## config.mk

```make
export PLATFORM = asap7
export DESIGN_NAME = key_event_gen
export DESIGN_NICKNAME = d
export VERILOG_FILES = /design/src/rtl/key_event_gen.sv
export SDC_FILE = /design/constraint.sdc
export NUM_CORES = 1
export LEC_CHECK = 0
export BUFFER_PORTS_ARGS = -buffer_cell BUFx3_ASAP7_75t_R
export CORE_MARGIN = 1.2
export CORE_UTILIZATION = 61
export CORNER = TC
export DETAILED_ROUTE_END_ITERATION = 12
export GPL_TIMING_DRIVEN = 0
export MAX_ROUTING_LAYER = M5
export PLACE_DENSITY = 0.8
export SKIP_CTS_REPAIR_TIMING = 1
export SYNTH_ARGS = -nofsm -noshare
export SYNTH_HDL_FRONTEND = slang
export SYNTH_SLANG_ARGS = --single-unit
```

## constraint.sdc

```tcl
# times in ps, capacitances in fF
create_clock -name clk -period 1120 [get_ports clk]
set_input_delay 0 -clock clk [delete_from_list [all_inputs] [get_ports clk]]
set_output_delay 0 -clock clk [all_outputs]
set_load 1 [all_outputs]
```

## src/rtl/key_event_gen.sv

```systemverilog
// Debounced N-channel button scanner with auto-repeat pulses and a one-deep,
// priority-encoded event register (lowest channel first, press > repeat > release).
module key_event_gen #(
  parameter int N          = 20,
  parameter int DB_CYCLES  = 4,
  parameter int RPT_DELAY  = 8,
  parameter int RPT_PERIOD = 4,
  localparam int CW = (N > 1) ? $clog2(N) : 1
) (
  input  logic          clk,
  input  logic          rst,
  input  logic [N-1:0]  button_i,
  input  logic          repeat_en_i,
  output logic [N-1:0]  pressed_o,
  output logic [N-1:0]  press_o,
  output logic [N-1:0]  release_o,
  output logic [N-1:0]  repeat_o,
  output logic          ev_valid_o,
  output logic [CW-1:0] ev_code_o,
  output logic [1:0]    ev_type_o,
  input  logic          ev_ready_i,
  output logic          ev_lost_o
);

  localparam int DBW  = $clog2(DB_CYCLES + 1);
  localparam int RMAX = (RPT_DELAY > RPT_PERIOD) ? RPT_DELAY : RPT_PERIOD;
  localparam int RW   = $clog2(RMAX + 1);

  for (genvar gi = 0; gi < N; gi++) begin : g_ch
    logic           sync1_q, sync2_q;
    logic           pressed_q, pressed_d;
    logic           press_q, press_d, release_q, release_d;
    logic [DBW-1:0] db_q, db_d;
    logic [RW-1:0]  rc_q, rc_d;
    logic           rph_q, rph_d;
    logic           rpt;

    always_comb begin
      db_d      = '0;
      pressed_d = pressed_q;
      press_d   = 1'b0;
      release_d = 1'b0;
      if (sync2_q != pressed_q) begin
        if (db_q == DBW'(DB_CYCLES - 1)) begin
          pressed_d = sync2_q;
          press_d   = sync2_q;
          release_d = ~sync2_q;
        end else begin
          db_d = db_q + 1'b1;
        end
      end
      // rc_q counts cycles since the press (or enable) cycle; rph_q marks the periodic phase
      rpt   = pressed_q & repeat_en_i & (rc_q == (rph_q ? RW'(RPT_PERIOD) : RW'(RPT_DELAY)));
      rc_d  = '0;
      rph_d = 1'b0;
      if (pressed_q && repeat_en_i) begin
        rph_d = rph_q | rpt;
        rc_d  = rpt ? RW'(1) : rc_q + 1'b1;
      end
    end

    always_ff @(posedge clk or posedge rst) begin
      if (rst) begin
        sync1_q   <= 1'b0;
        sync2_q   <= 1'b0;
        pressed_q <= 1'b0;
        press_q   <= 1'b0;
        release_q <= 1'b0;
        db_q      <= '0;
        rc_q      <= '0;
        rph_q     <= 1'b0;
      end else begin
        sync1_q   <= button_i[gi];
        sync2_q   <= sync1_q;
        pressed_q <= pressed_d;
        press_q   <= press_d;
        release_q <= release_d;
        db_q      <= db_d;
        rc_q      <= rc_d;
        rph_q     <= rph_d;
      end
    end

    assign pressed_o[gi] = pressed_q;
    assign press_o[gi]   = press_q;
    assign release_o[gi] = release_q;
    assign repeat_o[gi]  = rpt;
  end

  logic [N-1:0]  pend_p_q, pend_r_q, pend_l_q;
  logic [N-1:0]  pend_p_d, pend_r_d, pend_l_d;
  logic [N-1:0]  clr_p, clr_r, clr_l;
  logic          load, sel_found;
  logic [CW-1:0] sel_code;
  logic [1:0]    sel_type;
  logic          ev_valid_q, ev_valid_d;
  logic [CW-1:0] ev_code_q, ev_code_d;
  logic [1:0]    ev_type_q, ev_type_d;
  logic          lost_q, lost_d;

  always_comb begin
    load      = ~ev_valid_q | ev_ready_i;
    sel_found = 1'b0;
    sel_code  = '0;
    sel_type  = 2'b00;
    // Scan downwards so the lowest pending channel wins
    for (int i = N - 1; i >= 0; i--) begin
      if (pend_p_q[i] | pend_r_q[i] | pend_l_q[i]) begin
        sel_found = 1'b1;
        sel_code  = CW'(i);
        sel_type  = pend_p_q[i] ? 2'b01 : (pend_r_q[i] ? 2'b11 : 2'b10);
      end
    end
    clr_p = '0;
    clr_r = '0;
    clr_l = '0;
    if (load && sel_found) begin
      case (sel_type)
        2'b01:   clr_p[sel_code] = 1'b1;
        2'b11:   clr_r[sel_code] = 1'b1;
        default: clr_l[sel_code] = 1'b1;
      endcase
    end
    pend_p_d = (pend_p_q & ~clr_p) | press_o;
    pend_r_d = (pend_r_q & ~clr_r) | repeat_o;
    pend_l_d = (pend_l_q & ~clr_l) | release_o;
    lost_d   = |((press_o & pend_p_q & ~clr_p) | (repeat_o & pend_r_q & ~clr_r) |
                 (release_o & pend_l_q & ~clr_l));
    ev_valid_d = ev_valid_q;
    ev_code_d  = ev_code_q;
    ev_type_d  = ev_type_q;
    if (load) begin
      ev_valid_d = sel_found;
      ev_code_d  = sel_code;
      ev_type_d  = sel_type;
    end
  end

  always_ff @(posedge clk or posedge rst) begin
    if (rst) begin
      pend_p_q   <= '0;
      pend_r_q   <= '0;
      pend_l_q   <= '0;
      ev_valid_q <= 1'b0;
      ev_code_q  <= '0;
      ev_type_q  <= 2'b00;
      lost_q     <= 1'b0;
    end else begin
      pend_p_q   <= pend_p_d;
      pend_r_q   <= pend_r_d;
      pend_l_q   <= pend_l_d;
      ev_valid_q <= ev_valid_d;
      ev_code_q  <= ev_code_d;
      ev_type_q  <= ev_type_d;
      lost_q     <= lost_d;
    end
  end

  assign ev_valid_o = ev_valid_q;
  assign ev_code_o  = ev_code_q;
  assign ev_type_o  = ev_type_q;
  assign ev_lost_o  = lost_q;

endmodule

```

==> flow_metrics.py, run 1 <==
metrics = {
    "cells_and_area": {
        "instances_no_fill": 2319,
        "final_core_util": 0.761,
        "areaGrowthSynthToFinish_pct": 22.6,
        "num_antenna_cells": 0,
        "mostFrequentLayoutCells": "329 x DFFASRHQNx1, 329 x TIEHIx1, 274 x BUFx2",
        "fin_area_sq_um": 282,
        "fillers": 1791,
        "drive_above_1_share": 0.336,
        "nets": 2175,
    },
    "routing": {
        "vias": 15900,
        "wl_m4_um": 517,
        "ant_nets": 0,
        "route.detailed.drc": 0,
        "dr.pass1.iters": 6,
        "drt_wl_total_um": 4740,
        "route.detailed.wl_per_inst_um": 2.04,
        "route.m3.wl_um": 2430,
        "via_per_inst": 6.87,
        "drt_iter0_markers": 430,
        "m2_length_um": 1660,
    },
    "clocking": {
        "insertion_delay_ps": 102,
        "htree_levels": 2,
        "ctsRootBufferMaster": "BUFx4",
        "cts_tree": "done",
        "clkTransAtPathRegs_ps": 16,
        "cts_buffers": 40,
        "clock_path_buffers": 3,
        "cts_sinks": 329,
    },
    "sta": {
        "finalMaxSlewViolations": 0,
        "finalSetupTns_ps": 0,
        "fin_skew_ps": 8.90,
        "maxSlewHeadroom": 0.564,
        "rsz0062_at_grt": "false",
        "period_minus_slack_ps": 530,
        "max_freq_mhz": 1890,
        "setup_viol": 0,
        "post-route-period-util": 0.473,
        "final-hold-violation-count": 0,
        "worst_pin_slew_ps": 140,
    },
    "min_path": {
        "hp-class": "input pin to flop",
    },
    "floorplanning": {
        "core.rowCount": 71,
        "ioPinCount": 113,
        "start_util": 0.621,
        "die_area_sq_um": 476,
        "chipWidth_um": 21.8,
        "die_y_um": 21.8,
        "fp.coreArea_sq_um": 371,
    },
    "global_routing": {
        "track_usage": 0.148,
        "grt.overflow.total": 0,
        "grt_max_degree": 58,
        "grt_first_pass_wirelength_um": 7140,
        "grt_pass1_vias": 13900,
    },
    "synth": {
        "yosys_warnings": 1,
        "ys_ff_latch": 329,
        "synth_cells": 1509,
        "syn_area_per_cell_sq_um": 0.152,
        "synthFlopType": "DFFASRHQNx1",
        "synth_cell_types": 35,
        "ys_async_sr_fraction": 1.00,
        "synth_area_sq_um": 230,
        "yosysSeqAreaShare": 0.542,
    },
    "worst_setup_path": {
        "path_max_fanout": 10,
        "critPathArrivalTime_ps": 622,
        "endpoint_kind": "flop",
        "crit_type": "flop to flop",
        "start_kind": "flop",
        "crit_required_ps": 1212,
    },
    "placement": {
        "gp_congestion": 0.714,
        "dp_cells": 2096,
        "place.port_buffers": 111,
        "dp_hpwl_um": 3390,
        "post_dp_cell_area_sq_um": 261,
    },
    "power_and_ir_drop": {
        "cellLeakagePower_nw": 212,
        "irDropWorstVdd_mv": 1.63,
        "powerDensity_nw_per_um2": 3810,
        "power_mw": 1.08,
    },
    "flow_run": {
        "maxCapViolations": 0,
    },
    "run_status": {
        "status": "complete, no violations",
    },
}
==> logic make-up after synthesis <==
| kind of cell | share of synthesized area |
|---|---|
| and+or+nand+nor | 0.197 |
| buffers and inverters | 0.0771 |
| DFF | 0.542 |
| AOI/OAI and AO/OA | 0.127 |
| xor gates and xnor gates | 0.0558 |
| other | 0.000190 |
==> final timing paths <==
kind / startpoint / end / slack [ps] / cells after the start
max: pend_p_q[15]$_DFF_PP0_ / ev_lost_o$_DFF_PP0_ / 590 / 14
min: ev_ready_i / ev_code_o[3]$_DFFE_PP0P_ / 6 / 7
max reg2reg: pend_p_q[15]$_DFF_PP0_ / ev_lost_o$_DFF_PP0_ / 590 / 14
min reg2reg: g_ch[17].sync1_q$_DFF_PP0_ / g_ch[17].sync2_q$_DFF_PP0_ / 44 / 1
max in group asynchronous: rst / g_ch[6].press_q$_DFF_PP0_ / 852 / 11
min in group asynchronous: rst / g_ch[1].sync1_q$_DFF_PP0_ / 9 / 7
==> layout make-up <==
cell class                 instances  area (sq um)  share of cell area
tap                              142          4.14              0.0147
inverter                         229          10.1              0.0357
clock inverter                     3         0.233            0.000827
clock buffer                      65          9.56              0.0339
sequential                       329           125               0.442
timing repair buffer             272          23.6              0.0838
buffer                           104          7.73              0.0274
tie                              329          14.4              0.0510
multi-input combinational        846          87.6               0.311
==> routing by layer <==
layer,GRT usage,part of all wire
M4,0.0255,0.11
M3,0.226,0.51
M7,-,0
M2,0.282,0.35
M6,-,0
M5,0.0282,0.028
==> cells in the mapped netlist, types with 29 or more instances <==
master       count  area (sq um)
NAND2x1         85          7.44
AND3x1         132          11.5
XOR2x2          60          9.62
OA21x2          42          4.29
INVx1          229          10.0
OA211x2         35          4.08
NOR2x1          36          3.15
AND4x1          67          6.84
DFFASRHQNx1    329           125
OAI21x1         38          4.43
OR3x1           29          2.54
BUFx2          102          7.44
AND2x2         100          8.75
AO21x1         104          9.10
==> state kept, by name (all words and copies together) (netlist names) <==
name,flops
pend_p_q,20
ev_valid_o,1
g_ch.sync1_q,20
g_ch.rc_q,80
g_ch.sync2_q,20
ev_type_o,2
ev_code_o,5
ev_lost_o,1
g_ch.pressed_q,20
pend_l_q,20
g_ch.db_q,60
g_ch.press_q,20
g_ch.release_q,20
pend_r_q,20
g_ch.rph_q,20
==> through the flow <==
stage	worst slack [ps]	hold slack, ps
floorplan	207	-10.4
global placement	-56.7	4.01
detailed placement	601	4.10
CTS	594	-108
global route	583	1.52
finish	590	5.53
==> where the power goes <==
part / switching [mW] / internal [mW] / leakage (nW)
clock network: 0.122 / 0.159 / 12.8
logic: 0.189 / 0.202 / 145
registers: 0.0661 / 0.337 / 53.9
==> critical path, cell delays in order (launching register included) <==
cell	delay [ps]
DFFASRHQNx1	78
AND4x1	28
AND3x1	18
AND3x1	18
OR5x1	47
AO21x1	23
AO21x1	26
AO22x2	36
BUFx6f	26
OR3x1	32
OA211x2	32
AO21x1	29
OR4x1	36
OR5x1	51
OR4x1	36
(Power assumes the default switching activity.)
==> run 2, diff against run 1 <==
--- a/config.mk
+++ b/config.mk
@@ -7,12 +7,12 @@
 export LEC_CHECK = 0
 export BUFFER_PORTS_ARGS = -buffer_cell BUFx3_ASAP7_75t_R
 export CORE_MARGIN = 1.2
-export CORE_UTILIZATION = 61
+export CORE_UTILIZATION = 55
 export CORNER = TC
 export DETAILED_ROUTE_END_ITERATION = 12
 export GPL_TIMING_DRIVEN = 0
 export MAX_ROUTING_LAYER = M5
-export PLACE_DENSITY = 0.8
+export PLACE_DENSITY = 0.76
 export SKIP_CTS_REPAIR_TIMING = 1
 export SYNTH_ARGS = -nofsm -noshare
 export SYNTH_HDL_FRONTEND = slang
==> constraint.sdc (replaced) <==
# times in ps, capacitances in fF
create_clock -name clk -period 440 [get_ports clk]
set_input_delay 0 -clock clk [delete_from_list [all_inputs] [get_ports clk]]
set_output_delay 0 -clock clk [all_outputs]
set_load 1 [all_outputs]
==> run 2 against run 1 <==
Net effect:
- the run now ends with setup timing unresolved
- power grew to 2.5 times the previous value
- clock skew is 1.7 ps lower
- sequential cell count stayed put
- global-route usage is 1.5 points lower
- first-iteration DRC count is 6.5% lower
- die area is 9.7% higher
- fmax is 2.6% higher
- combinational power grew to 2.6 times the previous value
- wire length hardly changed
- count of clock-buffer cells in the layout is 1 lower
- critical path depth is 1 lower
- critical endpoint unchanged
- largest power group unchanged
==> flow_metrics.py, run 2 (synthesized netlist as in run 1, its figures left out) <==
metrics = {
    "power_and_ir_drop": {
        "cellLeakagePower_nw": 212,
        "power.share.switching": 0.352,
        "irDropWorstVdd_mv": 4.11,
        "powerDensity_nw_per_um2": 9700,
        "p_int_mw": 1.77,
        "comb_power_share": 0.372,
        "clockPowerShare": 0.253,
        "seqPwrFrac": 0.375,
        "power_mw": 2.73,
        "power_switching_mw": 0.961,
    },
    "cells_and_area": {
        "drive_above_1_share": 0.340,
        "multi_input_area_sq_um": 87.9,
        "largest-register": "g_ch.rc_q",
        "largest_reg_flops": 80,
        "fillers": 2029,
        "top_regs": "g_ch.rc_q x80, g_ch.db_q x60",
        "instances_no_fill": 2333,
        "areaGrowthSynthToFinish_pct": 22.6,
        "regArea_sq_um": 125,
        "num_antenna_cells": 0,
        "mostFrequentLayoutCells": "329 x DFFASRHQNx1, 329 x TIEHIx1, 270 x BUFx2",
        "fin_area_sq_um": 282,
        "nets": 2183,
    },
    "clocking": {
        "clock_path_buffers": 3,
        "clkTransAtPathRegs_ps": 16,
        "insertion_delay_ps": 102,
        "cts_tree": "done",
        "ctsRootBufferMaster": "BUFx4",
        "htree_levels": 2,
        "cts_buffers": 40,
        "cts_sinks": 329,
    },
    "routing": {
        "via_per_inst": 6.85,
        "drt_iter0_markers": 402,
        "ant_nets": 0,
        "dr.pass1.iters": 4,
        "drt_wl_total_um": 4730,
        "route.detailed.wl_per_inst_um": 2.03,
        "vias": 16000,
        "route.detailed.drc": 0,
    },
    "sta": {
        "fin_skew_ps": 7.16,
        "worst_pin_slew_ps": 261,
        "max_freq_mhz": 1940,
        "hold_ws_ps": 6.21,
        "final-hold-violation-count": 0,
        "post-route-period-util": 1.17,
        "setup_viol": 1,
        "finalMaxSlewViolations": 0,
        "setup_slack_ps": -76.1,
        "rsz0062_at_grt": "true",
        "period_minus_slack_ps": 516,
        "maxSlewHeadroom": 0.186,
    },
    "placement": {
        "dp_hpwl_um": 3370,
        "gp_congestion": 0.697,
        "post_dp_cell_area_sq_um": 260,
        "place.port_buffers": 111,
        "place_ws_ps": -86.6,
        "dp_cells": 2101,
    },
    "worst_setup_path": {
        "path_max_fanout": 6,
        "endpoint_kind": "flop",
        "start_kind": "flop",
        "crit_type": "flop to flop",
        "crit_required_ps": 532,
        "crit_path_cell_trace": "AND3x2 -> AND2x2 -> AND2x2 -> OA21x2 -> AND2x2 -> AND2x4 -> AND4x2 -> AO21x1 -> OAI22x1 -> OR4x1 -> OR5x1 -> OR4x1 -> OR4x1",
        "slowest_stage": "DFFASRHQNx1",
        "critPathArrivalTime_ps": 608,
        "max_stage_delay_ps": 73,
    },
    "global_routing": {
        "grt_max_degree": 108,
        "track_usage": 0.134,
        "grt.overflow.total": 0,
        "grt_first_pass_wirelength_um": 7060,
        "grt_pass1_vias": 13800,
    },
    "floorplanning": {
        "fp.coreArea_sq_um": 412,
        "core.rowCount": 75,
        "die_y_um": 22.9,
        "die_area_sq_um": 522,
        "start_util": 0.558,
        "chipWidth_um": 22.9,
        "ioPinCount": 113,
    },
    "flow_run": {
        "maxCapViolations": 0,
    },
    "run_status": {
        "failed_checks": "setup timing",
        "status": "finished with violations",
    },
    "min_path": {
        "hp-class": "input pin to flop",
    },
}
run 2: cell count changes in the layout (fill, tap and decap cells not counted), sizes merged:
cell / before / now
BUF: 441 / 448
INV: 232 / 231
run 2: path summary, 6_finish.rpt:
kind / from / endpoint / slack (ps) / cells past startpoint
max in group asynchronous: rst / g_ch[0].db_q[2]$_DFF_PP0_ / 169 / 8
min in group asynchronous: rst / g_ch[1].sync1_q$_DFF_PP0_ / 17 / 6
hold reg to reg: g_ch[11].sync1_q$_DFF_PP0_ / g_ch[11].sync2_q$_DFF_PP0_ / 44 / 1
setup reg to reg: pend_p_q[2]$_DFF_PP0_ / ev_lost_o$_DFF_PP0_ / -76 / 13
hold / removal: ev_ready_i / ev_code_o[3]$_DFFE_PP0P_ / 6 / 7
setup / recovery: pend_p_q[2]$_DFF_PP0_ / ev_lost_o$_DFF_PP0_ / -76 / 13
run 2: critical path: cells and delay by family, from the launching register on:
kind	cells	cell delay (ps)
compound gates	3	68
flops	1	73
simple gates	10	363
run 2: metal layers:
layer	wire length, um	global-route usage	vias to the layer above
M7	0	-	-
M6	0	-	0
M5	151	0.0280	0
M4	495	0.0207	158
M3	2390	0.207	1038
M2	1700	0.249	8902
M1	-	-	5877
run 2: power groups by stage:
stage / Clock, mW / Sequential [mW] / Combinational (mW)
after floorplan: 0 / 1.02 / 0.779
after global placement: 0 / 1.04 / 0.943
after detailed placement: 0 / 1.04 / 0.958
after CTS: 0.698 / 1.02 / 0.961
after global routing: 0.726 / 1.03 / 1.06
final: 0.692 / 1.02 / 1.02
run 2: stage by stage:
stage | setup TNS, ps | util
after floorplan | -32.1 | -
after global placement | -91.2 | 0.627
after detailed placement | -86.6 | 0.631
after CTS | -92.3 | 0.653
after global routing | -78.5 | 0.684
final | -76.1 | 0.684
run 2: final cells by class:
type                       count  share of cell area
sequential                   329               0.442
buffer                       104              0.0278
multi-input combinational    846               0.312
timing repair buffer         280              0.0826
tie                          329              0.0510
inverter                     229              0.0361
clock inverter                 2            0.000517
tap                          150              0.0155
clock buffer                  64              0.0327
==> run 3, diff against run 2 <==
--- a/config.mk
+++ b/config.mk
@@ -9,6 +9,7 @@
 export CORE_MARGIN = 1.2
 export CORE_UTILIZATION = 55
 export CORNER = TC
+export CTS_BUF_LIST = BUFx16f_ASAP7_75t_R
 export DETAILED_ROUTE_END_ITERATION = 12
 export GPL_TIMING_DRIVEN = 0
 export MAX_ROUTING_LAYER = M5
==> run 3 against run 2 <==
Net effect:
- the run still ends with setup timing unresolved
- largest power group unchanged
- register-to-register slack worse by 2 ps
- final cell count is 3.4% lower
- count of clock-buffer cells in the layout is 45 lower
- design area is 2.1% lower
==> flow_metrics.py, run 3 (synthesized netlist as in run 1, its figures left out) <==
metrics = {
    "power_and_ir_drop": {
        "cellLeakagePower_nw": 207,
        "powerDensity_nw_per_um2": 9560,
        "irDropWorstVdd_mv": 4.67,
        "power_mw": 2.64,
    },
    "floorplanning": {
        "start_util": 0.558,
        "chipWidth_um": 22.9,
        "core.rowCount": 75,
        "ioPinCount": 113,
        "die_area_sq_um": 522,
        "fp.coreArea_sq_um": 412,
        "die_y_um": 22.9,
    },
    "routing": {
        "dr.pass1.iters": 4,
        "vias": 15600,
        "drt_wl_total_um": 4640,
        "route.detailed.drc": 0,
        "route.detailed.wl_per_inst_um": 2.06,
        "via_per_inst": 6.94,
        "ant_nets": 0,
        "drt_iter0_markers": 436,
    },
    "worst_setup_path": {
        "critPathArrivalTime_ps": 581,
        "path_max_fanout": 10,
        "crit_type": "flop to flop",
        "start_kind": "flop",
        "reg2reg_slack_ps": -78,
        "rr_endpoint": "ev_lost_o$_DFF_PP0_",
        "crit_required_ps": 503,
        "r2r_start": "pend_p_q[15]$_DFF_PP0_",
        "r2r_cells": 14,
        "endpoint_kind": "flop",
    },
    "cells_and_area": {
        "largest-register": "g_ch.rc_q",
        "areaGrowthSynthToFinish_pct": 20.0,
        "top_regs": "g_ch.rc_q x80, g_ch.db_q x60",
        "nets": 2116,
        "largest_reg_flops": 80,
        "instances_no_fill": 2254,
        "drive_above_1_share": 0.312,
        "mostFrequentLayoutCells": "329 x DFFASRHQNx1, 329 x TIEHIx1, 232 x INVx1",
        "num_antenna_cells": 0,
        "fin_area_sq_um": 276,
    },
    "global_routing": {
        "grt.overflow.total": 0,
        "grt_max_degree": 108,
        "grt_pass1_vias": 13600,
        "track_usage": 0.131,
        "grt_first_pass_wirelength_um": 6990,
    },
    "sta": {
        "rsz0062_at_grt": "true",
        "maxSlewHeadroom": 0.0882,
        "fin_skew_ps": 7.33,
        "post-route-period-util": 1.18,
        "finalMaxSlewViolations": 0,
        "worst_pin_slew_ps": 292,
        "period_minus_slack_ps": 518,
        "hold_ws_ps": 10.5,
        "max_freq_mhz": 1930,
        "final-hold-violation-count": 0,
        "finalSetupTns_ps": -78.2,
        "setup_viol": 1,
        "setup_slack_ps": -78.2,
    },
    "clocking": {
        "clock_path_buffers": 3,
        "htree_levels": 1,
        "cts_buffers": 19,
        "ctsRootBufferMaster": "BUFx16f",
        "insertion_delay_ps": 72,
        "cts_sinks": 329,
        "cts_tree": "done",
        "clkTransAtPathRegs_ps": 18,
    },
    "run_status": {
        "failed_checks": "setup timing",
        "status": "finished with violations",
    },
    "min_path": {
        "hold_path_end": "ev_code_o[4]$_DFFE_PP0P_",
        "whs_path_depth": 5,
        "hold_path_startpoint": "ev_ready_i",
        "hp-class": "input pin to flop",
    },
    "placement": {
        "post_dp_cell_area_sq_um": 260,
        "gp_congestion": 0.697,
        "dp_hpwl_um": 3370,
        "dp_cells": 2101,
        "place.port_buffers": 111,
    },
    "flow_run": {
        "maxCapViolations": 0,
    },
}
-- run 3: metal layers --
metal | up-vias | GRT usage | wire length, um
M1 | 5732 | - | -
M2 | 8766 | 0.248 | 1660
M3 | 1026 | 0.207 | 2360
M4 | 125 | 0.0176 | 492
M5 | 0 | 0.0193 | 135
M6 | 0 | - | 0
M7 | - | - | 0
-- run 3: through the flow --
stage                     setup WS, ps  utilization
after floorplan                  -32.1            -
after global placement           -91.2        0.627
after detailed placement         -86.6        0.631
after CTS                        -93.5        0.648
after global routing             -84.5        0.670
final                            -78.2        0.670
-- run 3: how the worst max path moves through the flow --
stage	startpoint	end	slack (ps)	depth (start not counted)
floorplan	pend_l_q[17]$_DFF_PP0_	ev_lost_o$_DFF_PP0_	-32	13
global placement	pend_p_q[12]$_DFF_PP0_	ev_lost_o$_DFF_PP0_	-91	14
detailed placement	pend_p_q[12]$_DFF_PP0_	ev_lost_o$_DFF_PP0_	-87	14
CTS	pend_p_q[12]$_DFF_PP0_	ev_lost_o$_DFF_PP0_	-93	14
global route	pend_p_q[12]$_DFF_PP0_	ev_lost_o$_DFF_PP0_	-85	14
finish	pend_p_q[15]$_DFF_PP0_	ev_lost_o$_DFF_PP0_	-78	14
-- run 3: area by class of cell --
cell class	instances	area, sq um
plain buffers	104	7.83
flip-flops and latches	329	125
well taps	150	4.37
fillers	2072	136
clock inverters	14	0.875
multi-input cells	846	87.7
repair buffers	234	19.9
inverters	229	10.2
tie cells	329	14.4
clock buffers	19	6.09
-- run 3: critical path, cell delays in order, from the launching register on --
cell	delay, ps
DFFASRHQNx1	73
AND4x1	41
AND3x1	26
AND3x1	27
OR5x1	24
AO21x1	19
AO21x1	27
AO22x2	36
BUFx6f	26
AO21x1	27
OAI22x1	16
OR4x1	42
OR5x1	48
OR4x1	36
OR4x1	40
-- run 3: report_power, final --
| part | switching [mW] | internal, mW | leakage (nW) | total, mW |
|---|---|---|---|---|
| clock network | 0.307 | 0.308 | 10.5 | 0.614 |
| logic | 0.486 | 0.516 | 142 | 1.00 |
| registers | 0.165 | 0.858 | 53.9 | 1.02 |
